### src/rtl/uart_pkg.sv
// Shared UART types and constants: FSM state encoding, frame width,
// stop-bit encodings and small helpers used by the transmitter.
package uart_pkg;

  localparam int UART_DATA_BITS = 8;

  typedef enum logic [2:0] {
    IDLE   = 3'd0,
    START  = 3'd1,
    DATA   = 3'd2,
    PARITY = 3'd3,
    STOP   = 3'd4
  } uart_state_e;

  localparam logic [1:0] STOP_ONE     = 2'd0;
  localparam logic [1:0] STOP_ONE_ALT = 2'd1;
  localparam logic [1:0] STOP_TWO     = 2'd2;
  localparam logic [1:0] STOP_TWO_ALT = 2'd3;

  function automatic logic is_two_stop(input logic [1:0] sb);
    logic two;
    two = 1'b0;
    case (sb)
      STOP_ONE, STOP_ONE_ALT: two = 1'b0;
      STOP_TWO, STOP_TWO_ALT: two = 1'b1;
      default:                two = 1'b0;
    endcase
    return two;
  endfunction

  function automatic logic calc_parity(input logic [UART_DATA_BITS-1:0] data,
                                       input logic odd);
    return (^data) ^ odd;
  endfunction

endpackage

### src/rtl/uart_baud_gen.sv
// Phase-accumulator bit-rate generator: tick marks the last cycle of each
// bit period. Rates at or above the clock tick every cycle; zero never ticks.
module uart_baud_gen
  import uart_pkg::*;
#(
  parameter int CLK_FREQ = 50_000_000
) (
  input  logic        clk,
  input  logic        rst,
  input  logic        clear,
  input  logic [31:0] baud_rate,
  output logic        tick
);

  localparam logic [32:0] CLK_FREQ_W = 33'(CLK_FREQ);

  logic [32:0] acc_q;
  logic [32:0] acc_d;
  logic [32:0] acc_next;
  logic [32:0] baud_w;

  assign baud_w = {1'b0, baud_rate};

  // Saturating fast rates to a zero accumulator keeps acc below CLK_FREQ,
  // so the 33-bit sum can never wrap.
  always_comb begin
    acc_next = acc_q + baud_w;
    acc_d    = acc_next;
    tick     = 1'b0;
    if (clear) begin
      acc_d = '0;
    end else if (baud_w >= CLK_FREQ_W) begin
      tick  = 1'b1;
      acc_d = '0;
    end else if (acc_next >= CLK_FREQ_W) begin
      tick  = 1'b1;
      acc_d = acc_next - CLK_FREQ_W;
    end
  end

  always_ff @(posedge clk) begin
    if (rst) begin
      acc_q <= '0;
    end else begin
      acc_q <= acc_d;
    end
  end

endmodule

### src/rtl/uart_tx.sv
// UART transmitter: latches byte and line settings on accept, then shifts
// start, data (LSB first), optional parity and one or two stop bits.
//
// state  | meaning
// IDLE   | line high, ready for a byte
// START  | driving the start bit (low)
// DATA   | shifting out data bits, LSB first
// PARITY | driving the parity bit
// STOP   | driving one or two stop bits (high)
module uart_tx
  import uart_pkg::*;
#(
  parameter int CLK_FREQ = 50_000_000
) (
  input  logic        clk,
  input  logic        rst,
  input  logic [31:0] baud_rate,
  input  logic        parity_en,
  input  logic        parity_odd,
  input  logic [1:0]  stop_bits,
  input  logic [7:0]  tx_data,
  input  logic        tx_valid,
  output logic        tx_ready,
  output logic        tx,
  output logic        busy,
  output logic        tx_done
);

  localparam logic [2:0] LAST_BIT = 3'(UART_DATA_BITS - 1);

  uart_state_e state_q, state_d;
  logic [UART_DATA_BITS-1:0] shift_q, shift_d;
  logic [2:0]  bit_cnt_q, bit_cnt_d;
  logic        stop_cnt_q, stop_cnt_d;
  logic [31:0] baud_q, baud_d;
  logic        parity_en_q, parity_en_d;
  logic        parity_bit_q, parity_bit_d;
  logic        two_stop_q, two_stop_d;
  logic        tx_q, tx_d;
  logic        tx_ready_q, tx_ready_d;
  logic        tx_done_q, tx_done_d;

  logic transfer;
  logic tick;

  assign transfer = tx_valid && tx_ready_q;

  uart_baud_gen #(
    .CLK_FREQ (CLK_FREQ)
  ) u_baud_gen (
    .clk       (clk),
    .rst       (rst),
    .clear     (transfer),
    .baud_rate (baud_q),
    .tick      (tick)
  );

  always_comb begin
    state_d      = state_q;
    shift_d      = shift_q;
    bit_cnt_d    = bit_cnt_q;
    stop_cnt_d   = stop_cnt_q;
    baud_d       = baud_q;
    parity_en_d  = parity_en_q;
    parity_bit_d = parity_bit_q;
    two_stop_d   = two_stop_q;
    tx_d         = tx_q;
    tx_done_d    = 1'b0;

    case (state_q)
      IDLE: begin
        tx_d = 1'b1;
        if (transfer) begin
          shift_d      = tx_data;
          baud_d       = baud_rate;
          parity_en_d  = parity_en;
          parity_bit_d = calc_parity(tx_data, parity_odd);
          two_stop_d   = is_two_stop(stop_bits);
          bit_cnt_d    = '0;
          stop_cnt_d   = 1'b0;
          tx_d         = 1'b0;
          state_d      = START;
        end
      end
      START: begin
        if (tick) begin
          bit_cnt_d = LAST_BIT;
          tx_d      = shift_q[0];
          state_d   = DATA;
        end
      end
      DATA: begin
        if (tick) begin
          if (bit_cnt_q == '0) begin
            if (parity_en_q) begin
              tx_d    = parity_bit_q;
              state_d = PARITY;
            end else begin
              tx_d       = 1'b1;
              stop_cnt_d = two_stop_q;
              state_d    = STOP;
            end
          end else begin
            bit_cnt_d = bit_cnt_q - 3'd1;
            shift_d   = shift_q >> 1;
            tx_d      = shift_q[1];
          end
        end
      end
      PARITY: begin
        if (tick) begin
          tx_d       = 1'b1;
          stop_cnt_d = two_stop_q;
          state_d    = STOP;
        end
      end
      STOP: begin
        tx_d = 1'b1;
        if (tick) begin
          if (stop_cnt_q == 1'b0) begin
            tx_done_d = 1'b1;
            state_d   = IDLE;
          end else begin
            stop_cnt_d = 1'b0;
          end
        end
      end
      default: begin
        tx_d    = 1'b1;
        state_d = IDLE;
      end
    endcase

    tx_ready_d = (state_d == IDLE);
  end

  always_ff @(posedge clk) begin
    if (rst) begin
      state_q      <= IDLE;
      shift_q      <= '0;
      bit_cnt_q    <= '0;
      stop_cnt_q   <= 1'b0;
      baud_q       <= '0;
      parity_en_q  <= 1'b0;
      parity_bit_q <= 1'b0;
      two_stop_q   <= 1'b0;
      tx_q         <= 1'b1;
      tx_ready_q   <= 1'b1;
      tx_done_q    <= 1'b0;
    end else begin
      state_q      <= state_d;
      shift_q      <= shift_d;
      bit_cnt_q    <= bit_cnt_d;
      stop_cnt_q   <= stop_cnt_d;
      baud_q       <= baud_d;
      parity_en_q  <= parity_en_d;
      parity_bit_q <= parity_bit_d;
      two_stop_q   <= two_stop_d;
      tx_q         <= tx_d;
      tx_ready_q   <= tx_ready_d;
      tx_done_q    <= tx_done_d;
    end
  end

  assign tx       = tx_q;
  assign tx_ready = tx_ready_q;
  assign busy     = ~tx_ready_q;
  assign tx_done  = tx_done_q;

endmodule

### config.mk
export PLATFORM = asap7
export DESIGN_NAME = uart_tx
export DESIGN_NICKNAME = d
export VERILOG_FILES = /design/src/rtl/uart_pkg.sv /design/src/rtl/uart_baud_gen.sv /design/src/rtl/uart_tx.sv
export SDC_FILE = /design/constraint.sdc
export NUM_CORES = 1
export LEC_CHECK = 0
export ABC_AREA = 1
export BUFFER_PORTS_ARGS = -buffer_cell BUFx2_ASAP7_75t_R
export CORE_MARGIN = 1.2
export CORE_UTILIZATION = 45
export CORNER = TC
export DETAILED_ROUTE_END_ITERATION = 7
export GPL_TIMING_DRIVEN = 0
export SLEW_MARGIN = 10
export SYNTH_ARGS = -nofsm -noshare
export SYNTH_HDL_FRONTEND = slang
export SYNTH_SLANG_ARGS = --single-unit
export TNS_END_PERCENT = 1
### constraint.sdc
# times in ps, capacitances in fF
create_clock -name clk -period 750 [get_ports clk]
set_clock_uncertainty 20 [all_clocks]
set_input_delay 75 -clock clk [delete_from_list [all_inputs] [get_ports clk]]
set_output_delay 75 -clock clk [all_outputs]
set_load 2 [all_outputs]
==> reports/metrics.cfg, run 1 <==
[clock_tree]
h-tree-depth=3
postCtsSetupBuffers=0
numClockSinks=86
post_cts_resized=0
ctsHoldBuffers=0
clk_latency_ps=69
cts_buffers=9
clkTransAtPathRegs_ps=31
cts_root_buffer=BUFx4
cts_tree=done
clockBufferDepth=2

[critical_path]
critPathRequiredTime_ps=783
r2r_slack_ps=121
cp-endpoint=shift_q[1]
rr_endpoint=shift_q[1]
startpoint_type=flip-flop
r2r-start=baud_q[0]
r2r_cells=20
crit_type=reg2reg
cp.arrival_ps=663
end_kind=flip-flop
startpoint=baud_q[0]
critPathMaxFanout=10

[timing]
slew_viol_final=0
rsz0062_at_grt=false
final.setup.tns_ps=0
finalCriticalPeriod_ps=629
maxSlewHeadroom_pct=73.1
post-route-period-util_pct=83.9
tightestPinTransition_ps=86.0
fmax_mhz=1590
hold_violations=0
setup_viol=0

[yosys]
synth_cell_types=34
netlist_instances=939
syn_avg_cell_area_um2=0.118
syn-cell-area_um2=111
synth_seq_cells=86
synth_ff_type=DFFHQNx1
yosysWarnings=1
synth_nets=987
seq_area_frac_synth_pct=22.7
async_flop_share_pct=0

[route]
avgViaCountPerCell=6.78
drc_errors=0
drtAntennaViolNets=0
wl_m4_um=129
top_layer=M5
via_count=7594
first_pass_iters=2
wl_m2_um=1020
wl_m3_um=1090
wl_um=2280
wl_per_cell_um=2.03
drt-initial-drc-count=88

[place]
dp_hpwl_um=1940
io_buffers=49
placed_area_um2=117
place_congestion=0.579

[pwr]
ir_drop_v=0.00257
switchingPower_mw=0.405
pwr-share-clk_pct=11.8
p_sw_share_pct=46.0
cellPowerDensity_mw_per_mm2=7330
intPower_mw=0.476
p_leak_nw=106
seq_power_share_pct=26.0
p_comb_share_pct=62.1
totalPowerFinal_mw=0.881

[floorplan]
ios=51
die_area_um2=327
core_um2=240
die-height_um=18.1
die_x_um=18.1
row_count=57
start_util_pct=46.0

[cells_and_area]
seqCellArea_um2=25.1
nNetsFinal=1050
fillerInstances=1352
drive_gt1_share_pct=31.9
diodes=0
multi_input_area_um2=76.3
final_area_um2=120
syn2layout_area_growth_pct=8.77

[grt]
grt_overflow=0
grt_pass1_vias=7031
grt_max_degree=16
grt_pass1_wl_um=3580
track_usage_pct=8.66

[run]
drv_cap=0

[status]
status=finished, final reports clean

[worst_hold_path]
min_path_type=in2reg

## Yosys cell counts (all sizes together), types with 17 or more instances
library cell | count | area [µm²]
AOI21 | 108 | 12.6
AND3 | 26 | 2.27
XOR2 | 63 | 10.1
INV | 125 | 5.64
AO21 | 37 | 3.24
DFFHQN | 86 | 25.1
BUF | 35 | 3.51
NAND2 | 100 | 9.27
NAND3 | 17 | 2.73
OAI21 | 82 | 9.56
XNOR2 | 21 | 3.38
OA21 | 63 | 6.43
NOR2 | 104 | 9.45
AND2 | 33 | 2.89
## how the worst min path moves through the flow
| stage | startpoint | to | slack (ps) | cells after the start |
|---|---|---|---|---|
| global placement | shift_q[1] | shift_q[1] | 43 | 3 |
| finish | baud_rate[23] | baud_q[23] | 4 | 2 |
| CTS | baud_rate[21] | baud_q[21] | 3 | 2 |
| floorplan | stop_cnt_q | tx_done | 38 | 1 |
| global route | baud_rate[23] | baud_q[23] | 0.04 | 2 |
| detailed placement | stop_cnt_q | tx_done | 42 | 1 |
## power groups by stage
stage	sequential [mW]	combinational (mW)	clock, mW
after floorplan	0.231	0.488	0
after global routing	0.232	0.573	0.110
final	0.229	0.547	0.104
after CTS	0.229	0.548	0.106
after global placement	0.236	0.546	0
after detailed placement	0.236	0.547	0
## critical path, stage by stage, from the launching register on
cell and delay (ps):
DFFHQNx1 75, NOR2x1 32, FAx1 45, INVx1 26
NAND2x2 23, NOR2x1 14, OAI21x1 25, NOR2x1 25
OAI21x1 21, AND2x2 28, XNOR2x2 43, INVx1 14
NOR2x1 15, AOI21x1 16, AOI21x1 14, AOI21x1 44
AOI21x1 41, AOI21x1 30, BUFx6f 30, OAI21x1 13
AOI21x1 13
## state kept, by name, summed over array words and instances, names as in the netlist
register	count
shift_q	8
tx_ready	1
parity_bit_q	1
tx_done	1
state_q	3
baud_q	32
two_stop_q	1
parity_en_q	1
stop_cnt_q	1
bit_cnt_q	3
u_baud_gen.acc_q	33
tx	1
## stage by stage
| step | hold slack (ps) | cells | worst slack, ps | utilization, % |
|---|---|---|---|---|
| CTS | 2.77 | 1117 | 118 | 50.0 |
| global route | 0.0420 | 1120 | 89.9 | 50.1 |
| floorplan | 37.6 | 939 | 192 | - |
| finish | 4.26 | 1120 | 121 | 50.1 |
| detailed placement | 42.0 | 1102 | 121 | 48.9 |
| global placement | 43.4 | 1102 | 121 | 48.9 |
## cell type report
| type | count | share of cell area, % |
|---|---|---|
| buffer | 35 | 2.92 |
| clock buffer | 11 | 1.49 |
| clock inverter | 4 | 0.655 |
| inverter | 125 | 4.69 |
| multi-input combinational | 693 | 63.5 |
| sequential | 86 | 20.9 |
| tap | 114 | 2.76 |
| timing repair buffer | 52 | 3.15 |
## logic make-up (layout without fill, tap and decap cells)
logic type / count (synthesis) / in the layout / synth area share [%]
xor+xnor: 84 / 84 / 12.2
compound gates: 299 / 299 / 29.8
fa+ha+maj: 3 / 3 / 0.422
simple gates: 307 / 307 / 26.6
flops: 86 / 86 / 22.7
buf+inv: 160 / 227 / 8.28
## cells in the final DEF, fill, tap and decap left out, drive strengths merged, types with 5 or more instances in the layout
cell / instances
OAI21: 82
OA211: 5
NAND3: 17
OA21: 63
AND2: 33
AND3: 26
XNOR2: 21
AND5: 5
AOI21: 108
AO21: 37
NAND2: 100
INV: 127
NOR2: 104
BUF: 98
XOR2: 63
DFFHQN: 86
OR2: 8
OR3: 9
## routing by layer
metal | global-route usage (%) | up-vias
M7 | 0 | -
M3 | 17.2 | 271
M5 | 1.49 | 0
M6 | 0 | 0
M4 | 1.66 | 31
M1 | - | 3167
M2 | 21.6 | 4125
Note: power is estimated with default switching activity, not from simulation.
==> inputs of run 2 (changes only) <==
--- a/config.mk
+++ b/config.mk
@@ -5,13 +5,14 @@
 export SDC_FILE = /design/constraint.sdc
 export NUM_CORES = 1
 export LEC_CHECK = 0
-export ABC_AREA = 1
+export ABC_AREA = 0
 export BUFFER_PORTS_ARGS = -buffer_cell BUFx2_ASAP7_75t_R
 export CORE_MARGIN = 1.2
 export CORE_UTILIZATION = 45
 export CORNER = TC
 export DETAILED_ROUTE_END_ITERATION = 7
 export GPL_TIMING_DRIVEN = 0
+export PLACE_DENSITY = 0.67
 export SLEW_MARGIN = 10
 export SYNTH_ARGS = -nofsm -noshare
 export SYNTH_HDL_FRONTEND = slang
==> constraint.sdc (replaced) <==
# times in ps, capacitances in fF
create_clock -name clk -period 554 [get_ports clk]
set_clock_uncertainty 20 [all_clocks]
set_input_delay 55.4 -clock clk [delete_from_list [all_inputs] [get_ports clk]]
set_output_delay 55.4 -clock clk [all_outputs]
set_load 2 [all_outputs]
==> run 2 against run 1 <==
Combinational power up 43%; critical path type unchanged; sequential share of layout area up 1.1 points; core utilization grew 3.1 points; via count fell by 0.83%; total power grew 39%; largest cell class unchanged; the run now ends with negative setup slack unresolved.
==> reports/metrics.cfg, run 2 <==
[timing]
hold_violations=0  ; unchanged
setup_viol=10  ; +10
maxSlewHeadroom_pct=65.3  ; -7.9 points
tightestPinTransition_ps=111  ; +25.2 ps
slew_viol_final=0  ; unchanged
fin_ws_ps=-5.09  ; -126 ps
rsz0062_at_grt=true
fmax_mhz=1790  ; +13%
post-route-period-util_pct=101  ; +17 points
finalCriticalPeriod_ps=559  ; -70.2 ps

[place]
place_congestion=0.589  ; +1.7%
io_buffers=49  ; unchanged
dp_hpwl_um=1730  ; -11%

[cells_and_area]
final_cell_mix=110 x BUFx2, 84 x DFFHQNx1, 80 x NAND2x1, 63 x OA211x2, 42 x XOR2x2
drive_gt1_share_pct=51.2  ; +19 points
seqCellArea_um2=25.1  ; +0.12%
fillerInstances=1157  ; -14%
diodes=0  ; unchanged
top_register=u_baud_gen.acc_q
syn2layout_area_growth_pct=15.0
final_common_cell=BUFx2
nNetsFinal=937  ; -11%
largest_register_ffs=33  ; unchanged
reg_top3=u_baud_gen.acc_q x33, baud_q x32, shift_q x8
utilization_pct=53.1  ; +3.1 points
multi_input_area_um2=70.3  ; -7.9%

[critical_path]
end_kind=flip-flop
startpoint_type=flip-flop
cpMaxStageDelayCell=DFFHQNx2
crit_path_frequent_cell=OR4x1
critPathBufInv=2  ; -1
critPathRequiredTime_ps=591  ; -193 ps
crit_type=reg2reg
critPathMaxStageDelay_ps=72  ; -3 ps
critPathMaxFanout=8  ; -2
path_cells=BUFx3 -> BUFx3 -> OA22x2 -> OR4x1 -> OA21x2 -> AND3x1 -> OR4x1 -> OR4x1 -> AND4x2 -> OA31x2 -> AO21x2 -> OA211x2 -> XOR2x2 -> AND2x2
cp.arrival_ps=596  ; -67 ps
critical_path.top_delay_family=simple AND/OR/NAND/NOR gates

[grt]
track_usage_pct=8.94  ; +0.29 points
grt_overflow=0  ; unchanged
grt_max_degree=19  ; +3
grt_pass1_wl_um=3430  ; -4.2%
grt_pass1_vias=6742  ; -4.1%

[pwr]
pwr-share-clk_pct=10.0  ; -1.8 points
cellPowerDensity_mw_per_mm2=10700  ; +46%
p_leak_nw=104  ; -1.7%
seq_power_share_pct=26.2  ; +0.2 points
switchingPower_mw=0.530  ; +31%
intPower_mw=0.694  ; +46%
p_comb_share_pct=63.7  ; +1.6 points
ir_drop_v=0.00309  ; +20%
totalPowerFinal_mw=1.22  ; +39%
p_sw_share_pct=43.3  ; -2.7 points

[route]
drc_errors=0  ; unchanged
avgViaCountPerCell=7.52  ; +11%
drt-initial-drc-count=159  ; +81%
via_count=7531  ; -0.83%
wl_um=2230  ; -1.9%
wl_per_cell_um=2.23  ; +9.7%
drtAntennaViolNets=0  ; unchanged
first_pass_iters=4  ; +2

[clock_tree]
clkTransAtPathRegs_ps=33  ; +2 ps
h-tree-depth=3  ; unchanged
clockBufferDepth=2  ; unchanged
cts_root_buffer=BUFx4
numClockSinks=86  ; unchanged
clk_latency_ps=71  ; +2 ps
cts_buffers=9  ; unchanged
cts_tree=done

[yosys]
synth_area_leaders=DFFHQNx1 25%, OA211x2 7.4%, NAND2x1 7.1%
yosysWarnings=1  ; unchanged
synth_cell_types=44  ; +29%
synth_seq_cells=86  ; unchanged
synth_xor_area_share_pct=14.1  ; +1.9 points
seq_area_frac_synth_pct=25.2  ; +2.5 points
synth_nets=814  ; -18%
synth_compound_area_share_pct=27.5  ; -2.3 points
async_flop_share_pct=0  ; unchanged
syn_avg_cell_area_um2=0.130  ; +10%
netlist_instances=766  ; -18%
synth_comb_area_leader=compound AO/OA/AOI/OAI gates
yosysMostFrequentCell=DFFHQNx1
syn-cell-area_um2=99.6  ; -9.9%
synth_common_cells=86 x DFFHQNx1, 81 x NAND2x1, 63 x OA211x2
synth_ff_type=DFFHQNx1
synthSimpleGateAreaFrac_pct=25.4  ; -1.2 points
synthAdderAreaFrac_pct=3.37  ; +2.9 points
synth_top_area_share_pct=25.2  ; +2.5 points
synth_area_leader_cell=DFFHQNx1

[floorplan]
start_util_pct=46.2  ; +0.16 points
row_count=54  ; -5.3%
core_um2=216  ; -10%
die-height_um=17.3  ; -4.4%
ios=51  ; unchanged
die_area_um2=299  ; -8.6%
die_x_um=17.3  ; -4.4%

[run]
drv_cap=0  ; unchanged

[status]
violations=negative setup slack
status=finished, violations left

[worst_hold_path]
min_path_type=in2reg

-- run 2: changes by cell type in the layout (fill, tap and decap cells not counted), sizes merged, moves of 17 or more --
cell,before,now
BUF,98,158
OR2,8,25
OA21,63,31
XNOR2,21,45
MAJ,2,24
INV,127,37
NOR2,104,29
NAND2,100,81
AOI21,108,21
XOR2,63,42
OA211,5,63
OAI21,82,21
-- run 2: power groups by stage --
stage               registers [mW]  logic, mW  clock network (mW)
finish                       0.321      0.780               0.123
global route                 0.326      0.812               0.130
CTS                          0.322      0.750               0.124
detailed placement           0.332      0.721                   0
global placement             0.332      0.720                   0
floorplan                    0.325      0.639                   0
-- run 2: worst register-to-register path, stage delays in order, from the launching register on --
cell and delay, ps:
DFFHQNx2 72, BUFx3 25, BUFx3 20, OA22x2 27
OR4x1 45, OA21x2 26, AND3x1 23, OR4x1 43
OR4x1 46, AND4x2 27, OA31x2 33, AO21x2 40
OA211x2 43, XOR2x2 35, AND2x2 19
-- run 2: timing repair --
| action | CTS | global route |
|---|---|---|
| endpoints found under the setup margin | 37 | 31 |
| hold buffers | 34 | 0 |
| pin swaps | 22 | 33 |
| gates resized for setup | 3 | 5 |
| setup buffers | 16 | 13 |
| endpoints found under the hold margin | 34 | 0 |
-- run 2: metrics by stage --
step	std cells	hold slack (ps)	setup WS [ps]	setup TNS [ps]	cell area (µm²)
6_report	1002	6.72	-5.09	-31.0	115
5_1_grt	1002	2.00	-16.3	-197	115
4_1_cts	989	5.35	-5.07	-13.1	113
3_5_place_dp	923	37.3	-45.8	-799	106
3_3_place_gp	923	37.1	-47.5	-841	106
2_1_floorplan	766	35.4	9.03	0	99.6
-- run 2: cell type report --
type / count / share of cell area [%]
Buffer: 37 / 2.61
Sequential cell: 86 / 21.9
Timing Repair Buffer: 112 / 7.60
Multi-Input combinational cell: 608 / 61.3
Clock buffer: 9 / 0.802
Inverter: 35 / 1.35
Tap cell: 108 / 2.75
Clock inverter: 7 / 1.65
-- run 2: final timing paths --
check,from,to,slack [ps],cells after the start
worst min-delay path,rst,state_q[0],7,4
worst max-delay path,u_baud_gen.acc_q[4],u_baud_gen.acc_q[20],-5,14
worst max register to register,u_baud_gen.acc_q[4],u_baud_gen.acc_q[20],-5,14
worst min register to register,shift_q[3],shift_q[3],36,1
-- run 2: cells by family (layout without fill, tap and decap cells) --
logic type,Yosys count,in the layout
compound gates,226,226
flops,86,86
fa+ha+maj,25,25
simple gates,270,270
xor+xnor,87,87
buf+inv,72,200
-- run 2: routing by layer --
| layer | global-route usage, % | up-vias | wire length (µm) |
|---|---|---|---|
| M1 | - | 2982 | - |
| M7 | 0 | - | 0 |
| M4 | 2.01 | 44 | 163 |
| M3 | 19.1 | 304 | 1140 |
| M6 | 0 | 0 | 0 |
| M2 | 20.3 | 4201 | 884 |
| M5 | 1.69 | 0 | 42 |
==> inputs of run 3 (changes only) <==
--- a/config.mk
+++ b/config.mk
@@ -5,14 +5,14 @@
 export SDC_FILE = /design/constraint.sdc
 export NUM_CORES = 1
 export LEC_CHECK = 0
-export ABC_AREA = 0
+export ABC_AREA = 1
 export BUFFER_PORTS_ARGS = -buffer_cell BUFx2_ASAP7_75t_R
 export CORE_MARGIN = 1.2
 export CORE_UTILIZATION = 45
 export CORNER = TC
 export DETAILED_ROUTE_END_ITERATION = 7
 export GPL_TIMING_DRIVEN = 0
-export PLACE_DENSITY = 0.67
+export PLACE_DENSITY_LB_ADDON = 0.1
 export SLEW_MARGIN = 10
 export SYNTH_ARGS = -nofsm -noshare
 export SYNTH_HDL_FRONTEND = slang
==> run 3 against run 2 <==
The flow now finishes without violations; register-to-register slack better by 20 ps; clock power up 28%; via count up 4.9%; clock-buffer cell count up 3; sequential cell count unchanged; first-iteration DRC count down 36%; core utilization down 0.48 points; combinational power up 2%; critical path depth up 3; non-clock buffer count up 8; critical path type unchanged; critical endpoint is now bit_cnt_q[0].
==> reports/metrics.cfg, run 3 (synthesized netlist as in run 1, its figures left out) <==
[timing]
slew_viol_final=0  ; unchanged
tightestPinTransition_ps=77.4  ; -33.7 ps
hold_ws_ps=3.90  ; -2.82 ps
fmax_mhz=1860  ; +3.8%
final.setup.tns_ps=0  ; +31.0 ps
post-route-period-util_pct=97.2  ; -3.7 points
maxSlewHeadroom_pct=75.8  ; +11 points
setup_viol=0  ; -10
rsz0062_at_grt=true
finalCriticalPeriod_ps=539  ; -20.4 ps
hold_violations=0  ; unchanged
fin_ws_ps=15.3  ; +20.4 ps

[route]
wl_m2_um=1020  ; +15%
wl_um=2320  ; +3.9%
drt-initial-drc-count=102  ; -36%
wl_m3_um=1150  ; +0.96%
drc_errors=0  ; unchanged
avgViaCountPerCell=6.64  ; -12%
first_pass_iters=4  ; unchanged
wl_per_cell_um=1.95  ; -13%
via_count=7900  ; +4.9%
wl_m4_um=110  ; -33%
drtAntennaViolNets=0  ; unchanged

[cells_and_area]
drive_gt1_share_pct=36.8  ; -14 points
top_register=u_baud_gen.acc_q
largest_register_ffs=33  ; unchanged
nNetsFinal=1120  ; +20%
syn2layout_area_growth_pct=14.4
diodes=0  ; unchanged
final_cell_mix=116 x BUFx2, 114 x INVx1, 108 x AOI21x1, 95 x NOR2x1, 91 x NAND2x1
stdcell_count=1190  ; +19%
final_common_cell=BUFx2
reg_top3=u_baud_gen.acc_q x33, baud_q x32, shift_q x8

[clock_tree]
cts_buffers=9  ; unchanged
clk_latency_ps=68  ; -3 ps
numClockSinks=86  ; unchanged
cts_tree=done
clkTransAtPathRegs_ps=31  ; -2 ps
cts_root_buffer=BUFx4
h-tree-depth=3  ; unchanged
clockBufferDepth=2  ; unchanged

[floorplan]
die_x_um=18.1  ; +4.6%
die_area_um2=327  ; +9.4%
core_um2=240  ; +11%
start_util_pct=46.0  ; -0.16 points
row_count=57  ; +5.6%
die-height_um=18.1  ; +4.6%
ios=51  ; unchanged

[critical_path]
critical_path.top_delay_family=compound AO/OA/AOI/OAI gates
critPathBufInv=2  ; unchanged
critPathMaxStageDelay_ps=79  ; +6 ps
cp.arrival_ps=571  ; -25 ps
cpMaxStageDelayCell=DFFHQNx1
startpoint_type=flip-flop
critPathRequiredTime_ps=586  ; -5 ps
crit_type=reg2reg
critPathMaxFanout=5  ; -3
path_cells=NOR2x1 -> INVx1 -> OAI21x1 -> NAND2x1 -> NAND2x1 -> XOR2x2 -> AOI21x1 -> NAND2x2 -> AOI21x1 -> NOR2x1 -> OAI21x1 -> OAI21x1 -> OAI21x1 -> AOI21x1 -> BUFx6f -> NAND3x1 -> AOI21x1
end_kind=flip-flop

[place]
io_buffers=49  ; unchanged
dp_hpwl_um=1930  ; +12%
dpl_worst_slack_ps=-74.7  ; -28.9 ps
place_congestion=0.575  ; -2.5%
place_inst=1102  ; +19%

[grt]
grt_pass1_wl_um=3560  ; +3.9%
grt_max_degree=16  ; -3
grt_pass1_vias=7203  ; +6.8%
track_usage_pct=8.63  ; -0.31 points
grt_overflow=0  ; unchanged

[worst_hold_path]
min_path_type=in2reg

[pwr]
cellPowerDensity_mw_per_mm2=9990  ; -6.5%
p_leak_nw=114  ; +9.9%
totalPowerFinal_mw=1.26  ; +3.2%
ir_drop_v=0.00393  ; +27%

[run]
drv_cap=0  ; unchanged

[status]
status=finished, final reports clean

## run 3: worst paths after layout
path,from,to,slack [ps],cells after the start
worst max-delay path,u_baud_gen.acc_q[2],bit_cnt_q[0],15,17
worst min-delay path,baud_rate[20],baud_q[20],4,3
worst max register to register,u_baud_gen.acc_q[2],bit_cnt_q[0],15,17
worst min register to register,stop_cnt_q,tx_done,39,1
## run 3: worst register-to-register path: stages, from the launching register on
cell	delay [ps]
DFFHQNx1	79
NOR2x1	36
INVx1	26
OAI21x1	24
NAND2x1	32
NAND2x1	15
XOR2x2	48
AOI21x1	21
NAND2x2	19
AOI21x1	25
NOR2x1	22
OAI21x1	17
OAI21x1	29
OAI21x1	26
AOI21x1	31
BUFx6f	29
NAND3x1	13
AOI21x1	13
## run 3: per-layer routing
metal | share of wire (%) | vias up | track usage [%]
M1 | - | 3306 | -
M2 | 44 | 4303 | 20.7
M3 | 50 | 254 | 17.8
M4 | 4.7 | 37 | 1.57
M5 | 1.6 | 0 | 1.60
M6 | 0 | 0 | 0
M7 | 0 | - | 0
## run 3: metrics by stage
stage | utilization (%) | area [µm²]
after global routing | 52.6 | 126
after global placement | 48.9 | 117
after floorplan | - | 111
final | 52.6 | 126
after detailed placement | 48.9 | 117
after CTS | 51.8 | 125
## run 3: where the power goes
group / internal, mW / total, mW / switching, mW
registers: 0.265 / 0.309 / 0.0444
logic: 0.348 / 0.796 / 0.448
clock network: 0.0864 / 0.158 / 0.0717
total: 0.699 / 1.26 / 0.564
## run 3: layout make-up
class                      instances  area [µm²]
buffer                            35        3.54
clock buffer                      12        2.23
clock inverter                     3       0.510
fill                            1358         114
inverter                         125        5.66
multi-input combinational        693        76.7
sequential                        86        25.1
tap                              114        3.32
timing repair buffer             122        9.40
## run 3: repair_timing
item	4_1_cts	5_1_grt
endpoints found under the hold margin	34	12
pin swaps	18	22
hold buffers	38	12
endpoints found under the setup margin	42	26
setup buffers	15	7
gates cloned	1	0
resized for setup	5	6
